`config.mk`:
```
export PLATFORM = asap7
export DESIGN_NAME = wb_regfile
export DESIGN_NICKNAME = d
export VERILOG_FILES = /design/src/rtl/wb_regfile_pkg.sv /design/src/rtl/wb_regfile_rdport.sv /design/src/rtl/wb_regfile.sv
export SDC_FILE = /design/constraint.sdc
export NUM_CORES = 2
export LEC_CHECK = 0
export ABC_AREA = 1
export BUFFER_PORTS_ARGS = -buffer_cell BUFx2_ASAP7_75t_R
export CORE_UTILIZATION = 50
export CORNER = WC
export DETAILED_ROUTE_END_ITERATION = 6
export PLACE_DENSITY = 0.66
export RECOVER_POWER = 100
export SYNTH_ARGS = -nofsm -noshare
export SYNTH_HDL_FRONTEND = slang
export SYNTH_SLANG_ARGS = --single-unit
```
`constraint.sdc`:
```
# times in ps, capacitances in fF
create_clock -name clk -period 1050 [get_ports clk]
set_input_delay 52.5 -clock clk [delete_from_list [all_inputs] [get_ports clk]]
set_output_delay 52.5 -clock clk [all_outputs]
set_load 10 [all_outputs]
```
`src/rtl/wb_regfile_pkg.sv`:
```
// Shared types, register IDs and read helper for the write-back register file.
// WB_REGFILE_BYPASS_EN (when defined) enables write-through bypass on the decode read ports.
package wb_regfile_pkg;

    localparam int unsigned WORD_W = 32;
    localparam int unsigned BYTE_W = 8;
    localparam int unsigned ID_W   = 4;
    localparam int unsigned CNT_W  = 16;
    localparam int unsigned NREGS  = 15;

    localparam logic [WORD_W-1:0] RESET_VAL = 32'h0000_0000;

    localparam logic [ID_W-1:0] RNONE = 4'hF;
    localparam logic [ID_W-1:0] REAX  = 4'h0;
    localparam logic [ID_W-1:0] RECX  = 4'h1;
    localparam logic [ID_W-1:0] REDX  = 4'h2;
    localparam logic [ID_W-1:0] REBX  = 4'h3;
    localparam logic [ID_W-1:0] RESP  = 4'h4;
    localparam logic [ID_W-1:0] REBP  = 4'h5;
    localparam logic [ID_W-1:0] RESI  = 4'h6;
    localparam logic [ID_W-1:0] REDI  = 4'h7;
    localparam logic [ID_W-1:0] R8    = 4'h8;
    localparam logic [ID_W-1:0] R9    = 4'h9;
    localparam logic [ID_W-1:0] R10   = 4'hA;
    localparam logic [ID_W-1:0] R11   = 4'hB;
    localparam logic [ID_W-1:0] R12   = 4'hC;
    localparam logic [ID_W-1:0] R13   = 4'hD;
    localparam logic [ID_W-1:0] R14   = 4'hE;

    typedef logic [WORD_W-1:0]            word_t;
    typedef logic [ID_W-1:0]              reg_id_t;
    typedef logic [NREGS-1:0][WORD_W-1:0] regarr_t;

    // Plain array read; the "none" ID reads as zero.
    function automatic word_t reg_read(input regarr_t regs, input reg_id_t id);
        word_t val;
        val = '0;
        if (id != RNONE) begin
            val = regs[id];
        end
        return val;
    endfunction

endpackage

```
`src/rtl/wb_regfile_rdport.sv`:
```
// One decode read port: stored value, optionally overridden by the write-back in flight.
module wb_regfile_rdport
    import wb_regfile_pkg::*;
(
    input  logic [ID_W-1:0]   id,
    input  regarr_t           regs,
    input  logic              byp_e_en,
    input  logic [ID_W-1:0]   byp_e_id,
    input  logic [WORD_W-1:0] byp_e_val,
    input  logic              byp_m_en,
    input  logic [ID_W-1:0]   byp_m_id,
    input  logic [WORD_W-1:0] byp_m_val,
    output logic [WORD_W-1:0] val
);

    // M match is applied last so it wins, mirroring the write collision rule.
    always_comb begin
        val = reg_read(regs, id);
        if (byp_e_en && (byp_e_id == id)) begin
            val = byp_e_val;
        end
        if (byp_m_en && (byp_m_id == id)) begin
            val = byp_m_val;
        end
    end

endmodule

```
`src/rtl/wb_regfile.sv`:
```
// Write-back stage plus Y86 register file: dual write ports, two decode reads, debug read.
// WB_REGFILE_BYPASS_EN (when defined) forwards same-cycle writes to d_rvalA/d_rvalB.
module wb_regfile
    import wb_regfile_pkg::*;
(
    input  logic              clk,
    input  logic              rst,
    input  logic [WORD_W-1:0] wb_valE,
    input  logic [WORD_W-1:0] wb_valM,
    input  logic [BYTE_W-1:0] wb_dstE,
    input  logic [BYTE_W-1:0] wb_dstM,
    input  logic              wb_stall,
    input  logic [BYTE_W-1:0] d_srcA,
    input  logic [BYTE_W-1:0] d_srcB,
    output logic [WORD_W-1:0] d_rvalA,
    output logic [WORD_W-1:0] d_rvalB,
    input  logic [ID_W-1:0]   dbg_id,
    output logic [WORD_W-1:0] dbg_val,
    output logic [CNT_W-1:0]  wr_cnt
);

    regarr_t          regs_q, regs_d;
    logic [CNT_W-1:0] wr_cnt_q, wr_cnt_d;

    logic [ID_W-1:0]  id_e, id_m;
    logic             we_e, we_m, we_e_eff;
    logic [1:0]       n_writes;
    logic [CNT_W:0]   cnt_sum;
    logic             byp_e_en, byp_m_en;

    // Only the low nibble of each ID is architecturally meaningful.
    logic unused_hi;
    assign unused_hi = ^{wb_dstE[7:4], wb_dstM[7:4], d_srcA[7:4], d_srcB[7:4]};

    assign id_e     = wb_dstE[3:0];
    assign id_m     = wb_dstM[3:0];
    assign we_e     = !wb_stall && (id_e != RNONE);
    assign we_m     = !wb_stall && (id_m != RNONE);
    assign we_e_eff = we_e && !(we_m && (id_m == id_e));

    // Next-state: E then M, with the E write dropped on collision; saturating counter.
    always_comb begin
        regs_d = regs_q;
        if (we_e_eff) begin
            regs_d[id_e] = wb_valE;
        end
        if (we_m) begin
            regs_d[id_m] = wb_valM;
        end
        n_writes = 2'(we_e_eff) + 2'(we_m);
        cnt_sum  = (CNT_W+1)'(wr_cnt_q) + (CNT_W+1)'(n_writes);
        wr_cnt_d = cnt_sum[CNT_W] ? {CNT_W{1'b1}} : cnt_sum[CNT_W-1:0];
    end

    always_ff @(posedge clk) begin
        if (rst) begin
            regs_q   <= {NREGS{RESET_VAL}};
            wr_cnt_q <= '0;
        end else begin
            regs_q   <= regs_d;
            wr_cnt_q <= wr_cnt_d;
        end
    end

`ifdef WB_REGFILE_BYPASS_EN
    assign byp_e_en = we_e && !rst;
    assign byp_m_en = we_m && !rst;
`else
    assign byp_e_en = 1'b0;
    assign byp_m_en = 1'b0;
`endif

    wb_regfile_rdport u_rdport_a (
        .id        (d_srcA[3:0]),
        .regs      (regs_q),
        .byp_e_en  (byp_e_en),
        .byp_e_id  (id_e),
        .byp_e_val (wb_valE),
        .byp_m_en  (byp_m_en),
        .byp_m_id  (id_m),
        .byp_m_val (wb_valM),
        .val       (d_rvalA)
    );

    wb_regfile_rdport u_rdport_b (
        .id        (d_srcB[3:0]),
        .regs      (regs_q),
        .byp_e_en  (byp_e_en),
        .byp_e_id  (id_e),
        .byp_e_val (wb_valE),
        .byp_m_en  (byp_m_en),
        .byp_m_id  (id_m),
        .byp_m_val (wb_valM),
        .val       (d_rvalB)
    );

    assign dbg_val = reg_read(regs_q, dbg_id);
    assign wr_cnt  = wr_cnt_q;

endmodule
```
After elaboration in Yosys (flattened, before gate mapping)
Cells that the tools add are included.
W data, S select, Z words.

storage, ports and cells
  register bits = 496
  output and inout port bits = 112
  word-level logic and storage cells = 57
  input bits = 103

operators by class
  magnitude comparators = 7
  mux-type cells = 18
  equal/unequal tests = 6
  reductions and logical operators = 8
  add/sub/neg operators = 2

operators with widths
  operator              count
  $bwmux W480           2
  $mux W480             2
  $bmux W32 S4          3
  $demux W32 S4         2
  $mux W32              8
  $lt A4 B5 Y1 const B  5
  $ne A4 B4 Y1 const B  5
  $add A16 B2 Y17       1
  $mux W16              1
  $ge A4 B1 Y1 const B  2
  $logic_and A1 B1 Y1   6
  $eq A4 B4 Y1          1
  $add A1 B1 Y2         1
  $logic_not A1 Y1      2

Longest topological paths before layout
  depth in word-level cells = 8
  mapped depth = 15
  mapped depth without buffers = 13

By module
Synthesis repeated with hierarchy kept, for this count alone.

unflattened totals
  cells, all modules = 6,607
  area total of the unflattened synthesis = 753.115 um^2

modules (own cells, without submodules)
  module             sequential area each (um^2)  cells each  area an instance (um^2)  instances
  wb_regfile         144.634                      4,293       523.626                  1
  wb_regfile_rdport  0.000                        1,157       114.745                  2

Worst setup path before layout
OpenSTA, ideal clock, no wires.

  path type = in2reg
  from = in wb_dstE[3]
  to = reg wr_cnt_q[10], in the netlist wr_cnt[10]
  arrival time = 596.0 ps
  setup slack = 424.2 ps
  stages on the path = 14
  cells stage by stage = BUFx2 AND2x2 AO21x1 AOI21x1 FAx1 NOR2x1 NAND2x1 OR2x2 NOR2x1 NAND3x1 INVx1 NAND3x1 BUFx2 AOI21x1

on the way
  word-level cells in the longest chain between the ends = 7
  elaborated cells between the ends (all ways) = 9
  those cells by class = 2 x add/sub; 2 x eq/ne; 1 x mux; 4 x reduce/logical

ends and longest elaborated chain
  item                     RTL line          RTL
  from (decl)              wb_regfile.sv:10  input logic [BYTE_W-1:0] wb_dstE,
  $eq A4 B4 Y1             wb_regfile.sv:39  assign we_e_eff = we_e && !(we_m && (id_m == id_e));
  $logic_and A1 B1 Y1      wb_regfile.sv:39
  $logic_not A1 Y1         wb_regfile.sv:39
  $logic_and A1 B1 Y1 (*)  wb_regfile.sv:39
  $add A1 B1 Y2 (*)        wb_regfile.sv:50  n_writes = 2'(we_e_eff) + 2'(we_m);
  $add A16 B2 Y17 (*)      wb_regfile.sv:51  cnt_sum = (CNT_W+1)'(wr_cnt_q) + (CNT_W+1)'(n_writes);
  $mux W16 (*)             wb_regfile.sv:52  wr_cnt_d = cnt_sum[CNT_W] ? {CNT_W{1'b1}} : cnt_sum[CNT_W-1:0];
  to (signal assigned)     wb_regfile.sv:61  wr_cnt_q <= wr_cnt_d;
  to (decl)                wb_regfile.sv:23  logic [CNT_W-1:0] wr_cnt_q, wr_cnt_d;

Mark *: on every way between the ends. The rest lies on a longest branch, timed or not.
A chain may end at the register's enable or synchronous reset.

Worst setup path after layout
  from = in d_srcB[0]
  to = out d_rvalB[8]

on the way
  word-level cells in the longest chain between the ends = 3
  elaborated cells between the ends (all ways) = 4
  those cells by class = 1 x eq/ne; 3 x mux

ends and longest elaborated chain
  item                            RTL line              RTL
  from (decl)                     wb_regfile.sv:14      input logic [BYTE_W-1:0] d_srcB,
  $bmux W32 S4                    wb_regfile_pkg.sv:39  val = regs[id];
  $mux W32 (implied by the code)  wb_regfile_pkg.sv:39
  $mux W32 (*)                    wb_regfile_pkg.sv:38  if (id != RNONE) begin
  to (decl)                       wb_regfile.sv:16      output logic [WORD_W-1:0] d_rvalB,

Mark *: on every way between the ends. The rest lies on a longest branch, timed or not. The select of a mux whose other input is x is not followed.

==> key figures <==
Timing
  – Worst rel slew slack: -67.3%
  – Worst Max-Slew Pin Slew: 535 ps
  – Setup TNS: 0 ps
  – Fin. Hold Viols: 0
  – RSZ-0062 raised after global routing: no
  – Tcrit/Tclk final: 83.5%
  – Min cycle time layout: 876 ps
  – Final setup viols: 0
  – Final count of pins violating max slew: 767
  – Final Skew: 3.29 ps
  – Fmax: 1140 MHz

Clock network
  – CTS tree: done
  – CTS Root Cell: BUFx8
  – Worst-skew pair later-pin latency: 142 ps
  – Htree depth: 2
  – Maximum clock path buffer count: 3
  – Clock transition at path regs: 25 ps
  – TritonCTS Buffers: 35
  – Clk sinks: 496

Placement
  – IO Port Bufs: 198
  – Final HPWL DP: 14,100 um
  – GP Congestion: 0.601

Floorplan
  – Starting density of the core: 50.4%
  – Die height: 39.0 um
  – Io pins: 215
  – Core area: 1360 sq um
  – Die ar.: 1520 sq um
  – Row Count: 136
  – Die width: 39.0 um

Routing
  – 1st-iter DRT viols: 1,422
  – Routed wire per std cell: 3.85 um
  – DRC viols: 0
  – Vias: 57,800
  – Drt via density: 9.40
  – First drt pass iteration count: 5
  – Final ANT Viol Nets: 0
  – WL final: 23,700 um

Layout
  – Nets: 5,891
  – Area Growth Syn to Fin: -1.06%
  – Number of diodes: 0
  – Share of cells above drive strength 1: 17.0%

Yosys
  – Synth unique cells: 35
  – Mapped Cells: 5,973
  – Mapped Nets: 6,077
  – Post-synth ARST share: 0%
  – Ys Warns: 1
  – Post-Syn Area: 684 sq um
  – Synthesized area per cell: 0.114 sq um
  – Register area share after synthesis: 21.2%
  – Most used DFF post-synth: DFFHQNx1
  – Count of state elements after synthesis: 496

Global routing
  – First-pass GRT wire length: 32,900 um
  – Gr usage total: 18.0%
  – Number of global-route vias before repair: 48,800
  – Largest net degree at the start of global routing: 78
  – GRT Residual Overflow: 0

Run
  – Max-cap viol count: 0

Setup path
  – FF-to-FF setup slack: 515 ps
  – WS Path Type: input port to output port
  – R2R depth: 10
  – WP data arrival: 824 ps
  – Setup crit start kind: input port
  – CP required: 998 ps
  – Crit Path Max Fanout: 65
  – Setup crit start: d_srcB[0]
  – Crit. End Element: output port
  – Crit path capture: d_rvalB[8]
  – Critical R2R Launch: wr_cnt[0]
  – Reg2Reg Capture Point: wr_cnt[10]

Status
  – Outcome: finished, violations left
  – Violated checks: max-slew violations

Min path
  – Hold Crit Class: input port to register

Pwr
  – Pwr Total: 1.21 mW
  – Worst vdd ir: 1.06 mV
  – Lkg Pwr: 8310 nW
  – Pwr per Cell Area: 1790 nW/um^2
[cells in the mapped netlist, types with 2 or more instances]
library cell,n,area share (%)
AND2x2,408,5.2
AND3x1,198,2.5
AND5x1,2,0.034
AO21x1,1509,19
AOI21x1,1020,17
BUFx10,2,0.060
BUFx12,7,0.24
BUFx12f,66,2.5
BUFx2,476,5.1
BUFx3,23,0.29
BUFx4,4,0.060
BUFx4f,51,0.87
BUFx5,4,0.068
BUFx6f,14,0.30
DFFHQNx1,496,21
INVx1,540,3.5
INVx2,29,0.25
NAND2x1,32,0.41
NAND2x2,2,0.043
NAND3x1,488,11
NAND3x2,10,0.43
NOR2x1,400,5.1
NOR3x1,6,0.14
NOR3x2,10,0.43
OA21x2,21,0.31
OAI21x1,58,0.99
OAI22x1,43,0.92
OR3x1,33,0.42
XNOR2x2,5,0.12
XOR2x2,11,0.26
[how the worst min path moves through the flow]
stage / start / to / cells after the start
6_report: wb_valM[11] / regs_q[235] / 4
5_1_grt: wb_valM[11] / regs_q[267] / 4
4_1_cts: wb_valM[11] / regs_q[139] / 4
3_5_place_dp: wr_cnt[15] / wr_cnt[15] / 1
3_3_place_gp: wr_cnt[15] / wr_cnt[15] / 1
2_1_floorplan: wr_cnt[15] / wr_cnt[15] / 1
[cell families after synthesis]
group / synth area share (%)
AOI/OAI and AO/OA: 38.9
xor gates and xnor gates: 0.375
adders and majority gates: 0.0299
buffers and inverters: 13.2
DFF: 21.2
and+or+nand+nor: 26.3
[layout make-up]
class	count	area [sq um]
Fill cell	7417	680
Multi-Input combinational cell	4261	447
Sequential cell	496	145
Timing Repair Buffer	424	34.0
Inverter	569	26.0
Clock buffer	56	14.5
Tap cell	341	9.94
Clock inverter	4	0.350
[layout by cell type, fill, tap and decap left out]
master	netlist	layout
DFFHQNx1	496	496
BUFx24	0	3
BUFx10	2	4
NOR3x1	6	12
INVx3	0	10
XNOR2x2	5	5
OA21x2	21	21
AO21x1	1509	1509
AND2x4	1	1
NAND2x1	32	33
NAND3x1	488	495
NAND3x2	10	3
NOR2x2	1	1
OAI22x1	43	43
NAND2x2	2	1
BUFx6f	14	16
INVx5	0	2
AOI21x1	1020	1020
BUFx16f	0	32
INVx2	29	30
XOR2x2	11	11
AND5x1	2	2
BUFx5	4	34
INVx1	540	522
NOR3x2	10	4
BUFx2	476	358
AND3x1	198	198
BUFx8	0	7
OR3x1	33	33
AND2x2	408	408
OR2x2	1	1
INVx4	0	9
AND2x6	1	1
BUFx3	23	18
BUFx4f	51	8
OAI21x1	58	58
NOR2x1	400	400
FAx1	1	1
[power breakdown]
group          switching, mW  internal [mW]  total (mW)
clock network          0.182          0.226       0.408
registers             0.0105          0.458       0.470
logic                  0.211          0.113       0.331
[layer usage]
layer | routed length, um | track usage (%) | part of all wire [%]
M2 | 7540 | 40.6 | 32
M3 | 11500 | 37.4 | 49
M4 | 3970 | 6.28 | 17
M5 | 602 | 2.99 | 2.5
M6 | 11 | 0.00403 | 0.046
M7 | 16 | 0.105 | 0.068
[timing repair]
item,in CTS,in global routing
endpoints found under the hold margin,494,0
gates resized for setup,0,0
hold buffers,93,0
setup buffers,0,0
[critical path: stages]
cell,delay (ps)
BUFx8,54
INVx2,211
BUFx2,199
AND3x1,74
NOR2x1,17
AO21x1,41
AO21x1,42
OAI21x1,28
BUFx2,73
[sequential cells by signal, indices dropped and copies added, names as in the netlist]
| register | count |
|---|---|
| regs_q | 480 |
| wr_cnt | 16 |
[metrics by stage]
step / hold WS (ps) / std cells / utilization (%) / area, sq um / worst slack, ps
finish: 16.0 / 6151 / 49.9 / 676 / 174
floorplan: 76.5 / 5973 / - / 684 / 424
detailed placement: 80.4 / 5998 / 48.5 / 658 / 327
CTS: 5.46 / 6151 / 50.1 / 680 / 347
global route: 8.36 / 6151 / 49.9 / 676 / 180
global placement: 78.4 / 5998 / 48.5 / 658 / 333
Power figures use the tool's default switching activity.
